## config.mk

```make
export PLATFORM = ihp-sg13g2
export DESIGN_NAME = l2_port_scheduler
export DESIGN_NICKNAME = d
export VERILOG_FILES = /design/src/rtl/l2_port_scheduler.sv
export SDC_FILE = /design/constraint.sdc
export NUM_CORES = 1
export LEC_CHECK = 0
export ABC_AREA = 1
export BUFFER_PORTS_ARGS = -buffer_cell sg13g2_buf_2
export CORE_AREA = 20 20 458 461
export DETAILED_ROUTE_END_ITERATION = 10
export DIE_AREA = 0 0 478 481
export MAX_ROUTING_LAYER = Metal4
export PLACE_DENSITY_LB_ADDON = 0.05
export SYNTH_ARGS = -nofsm -noshare
export SYNTH_HDL_FRONTEND = slang
export SYNTH_SLANG_ARGS = --single-unit
```

## constraint.sdc

```tcl
create_clock -name clk -period 2.7 [get_ports clk]
set_input_delay 0.81 -clock clk [delete_from_list [all_inputs] [get_ports clk]]
set_output_delay 0.81 -clock clk [all_outputs]
set_load 0.005 [all_outputs]
```

## src/rtl/l2_port_scheduler.sv

```systemverilog
// Shares one L2 line port between icache misses, dcache misses and a next-line prefetcher.
// One transaction is outstanding at a time; dcache wins unless the icache has been starved.
module l2_port_scheduler #(
  parameter int LINE_W     = 256,
  parameter int ADDR_W     = 32,
  parameter int STARVE_MAX = 4,
  parameter int PF_STRIDE  = 32
) (
  input  logic              clk,
  input  logic              reset,
  input  logic              prefetch_en,
  input  logic              i_pmem_read,
  input  logic [ADDR_W-1:0] i_pmem_address,
  output logic              i_pmem_resp,
  output logic [LINE_W-1:0] i_pmem_rdata,
  input  logic              d_pmem_read,
  input  logic              d_pmem_write,
  input  logic [ADDR_W-1:0] d_pmem_address,
  input  logic [LINE_W-1:0] d_pmem_wdata,
  output logic              d_pmem_resp,
  output logic [LINE_W-1:0] d_pmem_rdata,
  output logic              ab_pmem_read,
  output logic              ab_pmem_write,
  output logic [ADDR_W-1:0] ab_pmem_address,
  output logic [LINE_W-1:0] ab_pmem_wdata,
  input  logic              ab_pmem_resp,
  input  logic [LINE_W-1:0] ab_pmem_rdata
);

  localparam int CNT_W = $clog2(STARVE_MAX + 1);
  localparam logic [CNT_W-1:0]  CNT_MAX   = CNT_W'(STARVE_MAX);
  localparam logic [ADDR_W-1:0] LINE_MASK = ~ADDR_W'(5'h1f);

  typedef enum logic [2:0] {
    IDLE  = 3'd0,
    GNT_D = 3'd1,
    GNT_I = 3'd2,
    GNT_P = 3'd3,
    DONE  = 3'd4
  } state_e;

  state_e            state_q, state_d;
  logic [CNT_W-1:0]  starve_cnt_q, starve_cnt_d;
  logic              pf_valid_q, pf_valid_d;
  logic [ADDR_W-1:0] pf_addr_q, pf_addr_d;
  logic              ab_read_q, ab_read_d;
  logic              ab_write_q, ab_write_d;
  logic [ADDR_W-1:0] ab_addr_q, ab_addr_d;
  logic [LINE_W-1:0] ab_wdata_q, ab_wdata_d;

  logic d_req, i_req, starved, pf_hit, granted;

  assign d_req   = d_pmem_read | d_pmem_write;
  assign i_req   = i_pmem_read;
  assign starved = (starve_cnt_q >= CNT_MAX);
  assign pf_hit  = i_req & pf_valid_q &
                   (i_pmem_address[ADDR_W-1:5] == pf_addr_q[ADDR_W-1:5]);
  assign granted = (state_q == GNT_D) | (state_q == GNT_I) | (state_q == GNT_P);

  always_comb begin
    state_d = state_q;
    case (state_q)
      IDLE: begin
        if (d_req && !starved) begin
          state_d = GNT_D;
        end else if (i_req) begin
          state_d = GNT_I;
        end else if (d_req) begin
          state_d = GNT_D;
        end else if (pf_valid_q && prefetch_en) begin
          state_d = GNT_P;
        end else begin
          state_d = IDLE;
        end
      end
      GNT_D, GNT_I, GNT_P: begin
        if (ab_pmem_resp) begin
          state_d = DONE;
        end else begin
          state_d = state_q;
        end
      end
      DONE:    state_d = IDLE;
      default: state_d = IDLE;
    endcase
  end

  // Request registers are loaded on the grant edge and held until the L2 responds.
  always_comb begin
    starve_cnt_d = starve_cnt_q;
    pf_valid_d   = pf_valid_q;
    pf_addr_d    = pf_addr_q;
    ab_read_d    = ab_read_q;
    ab_write_d   = ab_write_q;
    ab_addr_d    = ab_addr_q;
    ab_wdata_d   = ab_wdata_q;
    if (state_q == IDLE) begin
      if (pf_hit) begin
        pf_valid_d = 1'b0;
      end else begin
        pf_valid_d = pf_valid_q;
      end
      case (state_d)
        GNT_D: begin
          ab_addr_d  = d_pmem_address & LINE_MASK;
          ab_write_d = d_pmem_write;
          ab_read_d  = ~d_pmem_write;
          if (d_pmem_write) begin
            ab_wdata_d = d_pmem_wdata;
          end else begin
            ab_wdata_d = ab_wdata_q;
          end
          if (!i_req) begin
            starve_cnt_d = '0;
          end else if (starve_cnt_q < CNT_MAX) begin
            starve_cnt_d = starve_cnt_q + CNT_W'(1);
          end else begin
            starve_cnt_d = starve_cnt_q;
          end
        end
        GNT_I: begin
          ab_addr_d    = i_pmem_address & LINE_MASK;
          ab_read_d    = 1'b1;
          ab_write_d   = 1'b0;
          starve_cnt_d = '0;
        end
        GNT_P: begin
          ab_addr_d  = pf_addr_q;
          ab_read_d  = 1'b1;
          ab_write_d = 1'b0;
        end
        default: ;
      endcase
    end else if (granted && ab_pmem_resp) begin
      ab_read_d  = 1'b0;
      ab_write_d = 1'b0;
      if (state_q == GNT_I) begin
        pf_addr_d  = ab_addr_q + ADDR_W'(PF_STRIDE);
        pf_valid_d = 1'b1;
      end else if (state_q == GNT_P) begin
        pf_valid_d = 1'b0;
      end else begin
        pf_valid_d = pf_valid_q;
      end
    end else begin
      ab_read_d = ab_read_q;
    end
  end

  // Completion is steered to the owner in the L2 response cycle; prefetch data is dropped.
  always_comb begin
    i_pmem_resp = 1'b0;
    d_pmem_resp = 1'b0;
    if (!reset && ab_pmem_resp) begin
      i_pmem_resp = (state_q == GNT_I);
      d_pmem_resp = (state_q == GNT_D);
    end else begin
      i_pmem_resp = 1'b0;
      d_pmem_resp = 1'b0;
    end
    i_pmem_rdata = i_pmem_resp ? ab_pmem_rdata : '0;
    d_pmem_rdata = d_pmem_resp ? ab_pmem_rdata : '0;
  end

  always_ff @(posedge clk) begin
    if (reset) begin
      state_q      <= IDLE;
      starve_cnt_q <= '0;
      pf_valid_q   <= 1'b0;
      pf_addr_q    <= '0;
      ab_read_q    <= 1'b0;
      ab_write_q   <= 1'b0;
      ab_addr_q    <= '0;
      ab_wdata_q   <= '0;
    end else begin
      state_q      <= state_d;
      starve_cnt_q <= starve_cnt_d;
      pf_valid_q   <= pf_valid_d;
      pf_addr_q    <= pf_addr_d;
      ab_read_q    <= ab_read_d;
      ab_write_q   <= ab_write_d;
      ab_addr_q    <= ab_addr_d;
      ab_wdata_q   <= ab_wdata_d;
    end
  end

  assign ab_pmem_read    = ab_read_q;
  assign ab_pmem_write   = ab_write_q;
  assign ab_pmem_address = ab_addr_q;
  assign ab_pmem_wdata   = ab_wdata_q;

endmodule
```

==> flow_summary.json, run 1 <==
{
  "status": "finished, final reports clean",
  "postLayoutCellArea_um2": 52600,
  "first_pass_iters": 5,
  "core_area_um2": 190000,
  "viasPerCell": 5.17,
  "cp.required_ns": 1.89,
  "fin_crit_ns": 2.64,
  "finClkSkew_ns": 0.0137,
  "syn_inst": 2474,
  "io_buffers": 1376,
  "synth_ff_type": "dfrbpq_1",
  "numCtsBuffers": 51,
  "rsz0062_at_grt": "yes",
  "finalMaxSlewViolations": 0,
  "die_height_um": 481,
  "synth_most_common_cell": "nor2_1",
  "grt_overflow": 0,
  "place_area_um2": 49200,
  "drt-total-wl_um": 218000,
  "min_path_type": "reg2reg",
  "grt_pass1_vias": 23700,
  "synth_top_cell_by_area": "dfrbpq_1",
  "clock.fmax_mhz": 379,
  "start_util_pct": 17.1,
  "grt_usage_pct": 16.2,
  "cts_root_buffer": "buf_16",
  "htree_levels": 3,
  "cp-start-kind": "input pin",
  "num_rows": 115,
  "yosys_warnings": 1,
  "gp_congestion": 0.893,
  "clk_latency_ns": 0.30,
  "syn_avg_cell_area_um2": 13.2,
  "die_w_um": 478,
  "cp_max_fo": 8,
  "path_clk_slew_ns": 0.02,
  "whs_ns": 0.281,
  "antenna_found_initial": 5,
  "drc_errors": 0,
  "ys_top_cells_by_area": "dfrbpq_1, nor2_1, inv_1, a21oi_1, o21ai_1",
  "wl_metal3_um": 119000,
  "max_slew_margin_pct": 87.2,
  "grt_max_degree": 9,
  "metal2_length_um": 95000,
  "postSynthRegisterBits": 329,
  "vias": 22700,
  "cts_tree": "done",
  "powerDensity_nw_per_um2": 275,
  "clockBufferDepth": 3,
  "drv_cap": 0,
  "utilization_pct": 27.6,
  "area_growth_pct": 61.5,
  "min_path_cells": 2,
  "drv_fanout": 0,
  "cp-end-kind": "primary output",
  "synth_area_um2": 32600,
  "clock-sinks": 329,
  "reg2regPathDepth": 12,
  "dp_hpwl_um": 198000,
  "drt_first_iter_violations": 1204,
  "die_area_um2": 230000,
  "ys_seq_area_share_pct": 49.5,
  "finalCritPeriodShare_pct": 97.6,
  "hold_violations": 0,
  "grt_pass1_wl_um": 271000,
  "vdd_ir_drop_max_mv": 5.71,
  "wire_per_inst_um": 49.6,
  "design.final.nets": 4963,
  "num_io_pins": 1387,
  "ys_types": 30,
  "setup_viol": 0,
  "worst-setup-path-type": "in2out",
  "dr_wl_metal4_um": 3840,
  "max_slew.worst_pin.slew_ns": 0.322,
  "yosysTopAreaCellShare_pct": 49.5,
  "leakagePower_nw": 8780,
  "synth_common_cells": "nor2_1, inv_1, dfrbpq_1",
  "critPathArrivalTime_ns": 1.83,
  "drive_gt1_share_pct": 36.8,
  "postRouteAntennaNets": 0,
  "n_tap_cell": 0
}
==> per-layer routing <==
| layer | vias to the layer above | track usage, % | part of all wire [%] |
|---|---|---|---|
| Metal1 | 11400 | - | - |
| Metal2 | 11000 | 23.4 | 44 |
| Metal3 | 315 | 23.3 | 55 |
| Metal4 | 0 | 0.228 | 1.8 |
| Metal5 | - | - | 0 |
==> cell usage in the layout, fill, tap and decap left out, types with 16 or more instances in the layout <==
master and instances:
buf_1 226, tiehi 329, buf_2 1379, buf_16 65, nand2_1 36, buf_8 40
xnor2_1 16, nor2_2 55, o21ai_1 302, inv_1 574, buf_4 57, dfrbpq_1 329
nor2_1 524, a22oi_1 39, a21oi_1 317, a221oi_1 17
==> timing repair <==
item,4_1_cts,5_1_grt
pin swaps,1,6
resized for setup,17,106
hold buffers,0,0
setup buffers,1,2
endpoints found under the setup margin,238,370
==> area by class of cell <==
cell class / instances / area, µm²
Tie cell: 329 / 2390
Clock inverter: 1 / 5.44
Clock buffer: 58 / 2630
Fill cell: 13800 / 138000
Multi-Input combinational cell: 1380 / 12000
Timing Repair Buffer: 1709 / 16200
Inverter: 580 / 3170
Antenna cell: 5 / 27.2
Sequential cell: 329 / 16100
==> worst paths after layout <==
| path | startpoint | endpoint | slack (ns) |
|---|---|---|---|
| hold / removal | ab_pmem_wdata[88] | ab_pmem_wdata[88] | 0.28 |
| hold reg to reg | ab_pmem_wdata[88] | ab_pmem_wdata[88] | 0.28 |
| setup reg to reg | ab_pmem_address[5] | pf_addr_q[28] | 0.48 |
| setup / recovery | ab_pmem_resp | i_pmem_rdata[167] | 0.06 |
==> state kept, by name, summed over array words and instances, names as in the netlist <==
signal	cells
starve_cnt_q	3
ab_pmem_wdata	256
ab_pmem_read	1
ab_pmem_address	32
pf_addr_q	32
ab_pmem_write	1
pf_valid_q	1
state_q	3
==> report_power, final <==
group          internal, W  switching (W)
sequential         0.00725       0.000187
combinational     0.000877        0.00135
clock              0.00312        0.00168
total               0.0113        0.00322
==> cells by family after synthesis <==
group           count (synthesis)  synth area share (%)
other cells                     1                0.0223
flops                         329                  49.5
simple gates                  681                  15.9
compound gates                676                  19.3
buf+inv                       764                  14.2
xor+xnor                       23                  1.03
==> critical path: stages <==
cell	delay [ns]
buf_8	0.05
nand3_1	0.10
nor2_2	0.10
inv_2	0.05
nor2_2	0.09
inv_4	0.06
buf_4	0.12
buf_4	0.11
buf_2	0.11
nor2_1	0.11
buf_2	0.11
==> metrics by stage <==
step           power [W]  instances  setup slack [ns]  TNS, ns
2_1_floorplan    0.00826       2802             0.244        0
3_3_place_gp     0.00973       4325           -0.0616    -4.23
3_5_place_dp     0.00971       4325            -0.125    -8.17
4_1_cts           0.0146       4385           0.00109        0
5_1_grt           0.0150       4391           -0.0242   -0.286
6_report          0.0145       4391            0.0641        0
No activity file was read; power rests on OpenSTA's default activity.
==> inputs of run 2 (changes only) <==
--- a/config.mk
+++ b/config.mk
@@ -7,9 +7,10 @@
 export LEC_CHECK = 0
 export ABC_AREA = 1
 export BUFFER_PORTS_ARGS = -buffer_cell sg13g2_buf_2
-export CORE_AREA = 20 20 458 461
+export CORE_AREA = 20 20 453 456
+export CTS_BUF_LIST = sg13g2_buf_8
 export DETAILED_ROUTE_END_ITERATION = 10
-export DIE_AREA = 0 0 478 481
+export DIE_AREA = 0 0 473 476
 export MAX_ROUTING_LAYER = Metal4
 export PLACE_DENSITY_LB_ADDON = 0.05
 export SYNTH_ARGS = -nofsm -noshare
==> run 2 against run 1 <==
First-iteration DRC count decreased by 4.2%. Core utilization is 0.12 points higher. Clock-buffer cell count grew 1. Register-to-register slack worse by 0.12 ns. Maximum frequency rose by 0.59%. Critical endpoint is now i_pmem_rdata[9]. Highest routed layer unchanged.
==> flow_summary.json, run 2 (synthesis gave the netlist of run 1 again) <==
{
  "status": "finished, final reports clean",
  "largest_reg_flops": 256,
  "min_from": "ab_pmem_wdata[104]",
  "numCtsBuffers": 52,
  "cp-start-kind": "input pin",
  "slowest_delay_ns": 0.11,
  "clockBufferDepth": 3,
  "cp-end-kind": "primary output",
  "hold_end": "ab_pmem_wdata[104]",
  "io_buffers": 1376,
  "rsz0062_at_grt": "yes",
  "dr_wl_metal4_um": 5060,
  "vias": 22800,
  "dp_hpwl_um": 190000,
  "grt_pass1_vias": 23600,
  "cp.buffers_inverters": 8,
  "swShare_pct": 23.3,
  "p_int_w": 0.00974,
  "drv_cap": 0,
  "drt-total-wl_um": 209000,
  "max_slew_margin_pct": 86.2,
  "powerDensity_nw_per_um2": 246,
  "clock.fmax_mhz": 382,
  "num_rows": 114,
  "clk_latency_ns": 0.34,
  "n_tap_cell": 0,
  "first_pass_iters": 5,
  "num_io_pins": 1387,
  "finalMaxSlewViolations": 0,
  "ctsHoldBuffers": 0,
  "layout_setup_ws_ns": 0.0795,
  "fillCellCount": 13500,
  "viasPerCell": 5.18,
  "worst-setup-path-type": "in2out",
  "p_seq_share_pct": 58.4,
  "leakagePower_nw": 8570,
  "wire_per_inst_um": 47.7,
  "finClkSkew_ns": 0.0140,
  "crit_chain": "buf_16 > nand3_1 > nor2_2 > inv_2 > nor2_2 > inv_2 > buf_8 > buf_4 > buf_4 > nor2_2 > buf_8 > buf_2",
  "grt_overflow": 0,
  "timing.rr.start": "ab_pmem_address[5]",
  "pwr-share-comb_pct": 17.3,
  "setup_viol": 0,
  "die_w_um": 473,
  "max_slew.worst_pin.slew_ns": 0.347,
  "drt_first_iter_violations": 1153,
  "clock-sinks": 329,
  "grt_pass1_wl_um": 262000,
  "drc_errors": 0,
  "htree_levels": 3,
  "final_common_cell": "buf_2",
  "reg2regPathDepth": 13,
  "start_util_pct": 17.5,
  "place_ws_ns": -0.0992,
  "r2r_slack_ns": 0.36,
  "grt_max_degree": 9,
  "cp.required_ns": 1.89,
  "cp_max_fo": 8,
  "hold_violations": 0,
  "switchingPower_w": 0.00296,
  "utilization_pct": 27.8,
  "worstReg2RegEnd": "pf_addr_q[31]",
  "mostFrequentLayoutCells": "buf_2, inv_1, nor2_1, dfrbpq_1, tiehi",
  "die_height_um": 476,
  "fin_crit_ns": 2.62,
  "cpLargestDelayFamily": "buffers and inverters",
  "gp_congestion": 0.866,
  "postRouteAntennaNets": 0,
  "min_path_type": "reg2reg",
  "cts_tree": "done",
  "drv_fanout": 0,
  "die_area_um2": 225000,
  "metal2_length_um": 91900,
  "vdd_ir_drop_max_mv": 4.45,
  "critPathArrivalTime_ns": 1.81,
  "design.final.nets": 4964,
  "pwr-share-clk_pct": 24.3,
  "grt_usage_pct": 15.8,
  "core_area_um2": 186000,
  "wl_metal3_um": 112000,
  "path_clk_slew_ns": 0.03,
  "drive_gt1_share_pct": 38.1,
  "cts_root_buffer": "buf_8",
  "area_growth_pct": 58.9,
  "finalCritPeriodShare_pct": 97.1,
  "min_path_cells": 2,
  "critPathMostFrequentCell": "nor2_2",
  "crit_slowest_cell": "nand3_1",
  "antenna_found_initial": 1
}
-- run 2: timing repair --
item / in CTS / in global routing
setup buffers: 1 / 2
endpoints found under the hold margin: 0 / 0
setup endpoints to repair: 189 / 435
cloned: 0 / 0
pin swaps: 1 / 7
gates resized for setup: 27 / 157
-- run 2: metal layers --
metal / vias up / share of wire, % / GRT usage, %
Metal1: 11400 / - / -
Metal2: 11000 / 44 / 23.3
Metal3: 392 / 54 / 22.4
Metal4: 0 / 2.4 / 0.252
Metal5: - / 0 / -
-- run 2: area by class of cell --
cell class | count | area [µm²] | area share (%)
flip-flops and latches | 329 | 16100 | 31.2
clock buffers | 59 | 1390 | 2.69
clock inverters | 7 | 41.7 | 0.0807
tie cells | 329 | 2390 | 4.62
repair buffers | 1709 | 16500 | 31.9
multi-input cells | 1380 | 12100 | 23.4
inverters | 580 | 3170 | 6.13
diodes | 1 | 5.44 | 0.0105
-- run 2: worst max path at each step --
stage / from / end / cells past startpoint
after floorplan: ab_pmem_resp / i_pmem_rdata[215] / 9
after CTS: ab_pmem_resp / i_pmem_rdata[7] / 12
after detailed placement: ab_pmem_resp / i_pmem_rdata[138] / 12
after global routing: ab_pmem_resp / i_pmem_rdata[38] / 12
after global placement: ab_pmem_resp / i_pmem_rdata[126] / 12
final: ab_pmem_resp / i_pmem_rdata[9] / 12
-- run 2: worst register-to-register path, stage delays in order (launching register included) --
cell and delay, ns:
dfrbpq_1 0.24, nand3_1 0.20, nor3_2 0.16, nand4_1 0.18, nor3_2 0.18, nand4_1 0.25
nor3_2 0.24, nand4_1 0.24, nor3_2 0.12, buf_1 0.13, nand4_1 0.12, nand2_2 0.05
nor2b_2 0.05, nor2b_2 0.04
-- run 2: power groups by stage --
stage	registers, W	logic, W	clock network [W]
2_1_floorplan	0.00746	0.000803	0
3_3_place_gp	0.00749	0.00221	0
3_5_place_dp	0.00750	0.00219	0
4_1_cts	0.00742	0.00220	0.00317
5_1_grt	0.00745	0.00243	0.00336
6_report	0.00742	0.00220	0.00308
-- run 2: metrics by stage --
| stage | area (µm²) | hold WS [ns] | TNS, ns | std cells | power [W] |
|---|---|---|---|---|---|
| after floorplan | 34900 | 0.273 | 0 | 2802 | 0.00826 |
| after detailed placement | 49200 | 0.277 | -8.59 | 4326 | 0.00969 |
| final | 51700 | 0.285 | 0 | 4394 | 0.0127 |
| after CTS | 50800 | 0.288 | -0.0763 | 4393 | 0.0128 |
| after global routing | 51700 | 0.301 | -0.571 | 4394 | 0.0132 |
| after global placement | 49200 | 0.277 | -5.31 | 4326 | 0.00970 |
==> inputs of run 3 (changes only) <==
==> constraint.sdc (replaced) <==
create_clock -name clk -period 2.99 [get_ports clk]
set_input_delay 0.897 -clock clk [delete_from_list [all_inputs] [get_ports clk]]
set_output_delay 0.897 -clock clk [all_outputs]
set_load 0.005 [all_outputs]
==> run 3 against run 2 <==
Routed wire length rose by 0.26%. Worst setup slack improved by 0.068 ns. Flip-flop and latch count did not move. Via count fell by 0.60%. Final area fell by 2.4%. Register-to-register slack improved by 0.06 ns. Clock power fell by 10%. Global-route usage rose by 0.084 points. Clock skew rose by 0.0077 ns. Critical path depth did not move. Non-clock buffer count fell by 14. Hold slack got worse by 0.0018 ns. Largest power group unchanged. Highest routed layer unchanged.
==> flow_summary.json, run 3 (synthesis gave the netlist of run 1 again) <==
{
  "die_height_um": 476,
  "path_clk_slew_ns": 0.03,
  "postCtsSetupRepairBufs": 0,
  "first_pass_iters": 5,
  "cp.required_ns": 2.09,
  "largest_reg_flops": 256,
  "numCtsBuffers": 52,
  "setup_tns_ns": 0,
  "place_area_um2": 49100,
  "max_slew.worst_pin.slew_ns": 0.349,
  "postRouteAntennaNets": 0,
  "min_path_cells": 2,
  "powerDensity_nw_per_um2": 226,
  "wire_per_inst_um": 48.0,
  "max_slew_margin_pct": 86.1,
  "cp.depth": 12,
  "status": "finished, final reports clean",
  "antenna_found_initial": 0,
  "viasPerCell": 5.17,
  "min_path_type": "reg2reg",
  "leakagePower_nw": 8590,
  "drt_first_iter_violations": 1138,
  "cts_tree": "done",
  "area_growth_pct": 55.1,
  "num_antenna_cells": 0,
  "crit_chain": "buf_2 > nand3_1 > nor2_2 > inv_1 > nor2_2 > inv_1 > buf_8 > buf_8 > buf_2 > buf_2 > nor2_1 > buf_2",
  "cts_root_buffer": "buf_8",
  "drv_cap": 0,
  "cp.buffers_inverters": 8,
  "place_ws_ns": 0.0456,
  "num_io_pins": 1387,
  "reg2regPathDepth": 12,
  "hold_violations": 0,
  "layout_setup_ws_ns": 0.148,
  "vias": 22600,
  "dp_hpwl_um": 190000,
  "cp_max_fo": 8,
  "finalCritPeriodShare_pct": 95.1,
  "fin_crit_ns": 2.84,
  "die_area_um2": 225000,
  "critPathArrivalTime_ns": 1.95,
  "slowest_delay_ns": 0.12,
  "io_buffers": 1376,
  "cpLargestDelayFamily": "buffers and inverters",
  "gp_congestion": 0.865,
  "design.final.nets": 4950,
  "finClkSkew_ns": 0.0217,
  "drc_errors": 0,
  "start_util_pct": 17.5,
  "timing.rr.start": "ab_pmem_address[5]",
  "clock-sinks": 329,
  "htree_levels": 3,
  "core_area_um2": 186000,
  "mostFrequentLayoutCells": "buf_2, inv_1, nor2_1, dfrbpq_1, tiehi",
  "grt_pass1_vias": 23700,
  "utilization_pct": 27.1,
  "grt_usage_pct": 15.9,
  "clockBufferDepth": 3,
  "num_rows": 114,
  "clk_latency_ns": 0.35,
  "r2r_slack_ns": 0.42,
  "drv_fanout": 0,
  "drive_gt1_share_pct": 35.7,
  "hold_end": "ab_pmem_wdata[53]",
  "postLayoutCellArea_um2": 50500,
  "grt_max_degree": 9,
  "grt_overflow": 0,
  "cp-end-kind": "primary output",
  "setup_viol": 0,
  "crit_slowest_cell": "nand3_1",
  "rsz0062_at_grt": "no",
  "n_tap_cell": 0,
  "worstReg2RegEnd": "pf_addr_q[31]",
  "grt_pass1_wl_um": 264000,
  "place_inst": 4313,
  "fillCellCount": 13700,
  "vdd_ir_drop_max_mv": 2.94,
  "finalMaxSlewViolations": 0,
  "worst-setup-path-type": "in2out",
  "finalNonFillerCells": 4377,
  "die_w_um": 473,
  "final_common_cell": "buf_2",
  "min_from": "ab_pmem_wdata[53]",
  "clock.fmax_mhz": 352,
  "cp-start-kind": "input pin",
  "critPathMostFrequentCell": "buf_2",
  "drt-total-wl_um": 210000
}
[run 3: metrics by stage]
| step | total power (W) | hold WS [ns] |
|---|---|---|
| final | 0.0114 | 0.284 |
| after global routing | 0.0119 | 0.300 |
| after CTS | 0.0115 | 0.289 |
| after detailed placement | 0.00874 | 0.277 |
| after global placement | 0.00875 | 0.277 |
| after floorplan | 0.00746 | 0.273 |
[run 3: how the worst max path moves through the flow]
stage / startpoint / to / slack (ns)
floorplan: ab_pmem_resp / i_pmem_rdata[215] / 0.36
global placement: ab_pmem_resp / i_pmem_rdata[192] / 0.06
detailed placement: ab_pmem_resp / i_pmem_rdata[214] / 0.05
CTS: ab_pmem_resp / i_pmem_rdata[214] / 0.04
global route: ab_pmem_resp / i_pmem_rdata[251] / 0.0006
finish: ab_pmem_resp / i_pmem_rdata[195] / 0.15
[run 3: layout make-up]
class                           count  area, µm²  share of cell area, %
Tie cell                          329       2390                   4.73
Clock buffer                       58       1370                   2.71
Sequential cell                   329      16100                   31.9
Clock inverter                      6       41.7                 0.0826
Timing Repair Buffer             1695      15600                   30.9
Multi-Input combinational cell   1380      11800                   23.4
Inverter                          580       3160                   6.27
[run 3: worst register-to-register path, stage by stage (launching register included)]
cell and delay (ns):
dfrbpq_1 0.24, nand3_1 0.23, nor3_2 0.16, nand4_1 0.24, nor3_2 0.22, nand4_1 0.30
nor3_2 0.22, nand4_1 0.24, nor3_2 0.20, nand3_1 0.18, nand2_2 0.05, nor2b_2 0.15
nor2b_2 0.04
[run 3: routing by layer]
| metal | track usage [%] | routed length [µm] | up-vias |
|---|---|---|---|
| Metal5 | - | 0 | - |
| Metal2 | 23.4 | 93300 | 11000 |
| Metal3 | 22.5 | 113000 | 310 |
| Metal1 | - | - | 11300 |
| Metal4 | 0.265 | 3880 | 0 |
[run 3: report_power, final]
group          switching, W  internal [W]  total, W
clock network       0.00132       0.00144   0.00277
registers          0.000169       0.00653   0.00670
logic               0.00117      0.000787   0.00196
total               0.00266       0.00876    0.0114
[run 3: repair_timing]
action	CTS	global route
endpoints found under the hold margin	0	0
setup endpoints to repair	0	123
gates resized for setup	0	6
hold buffers	0	0
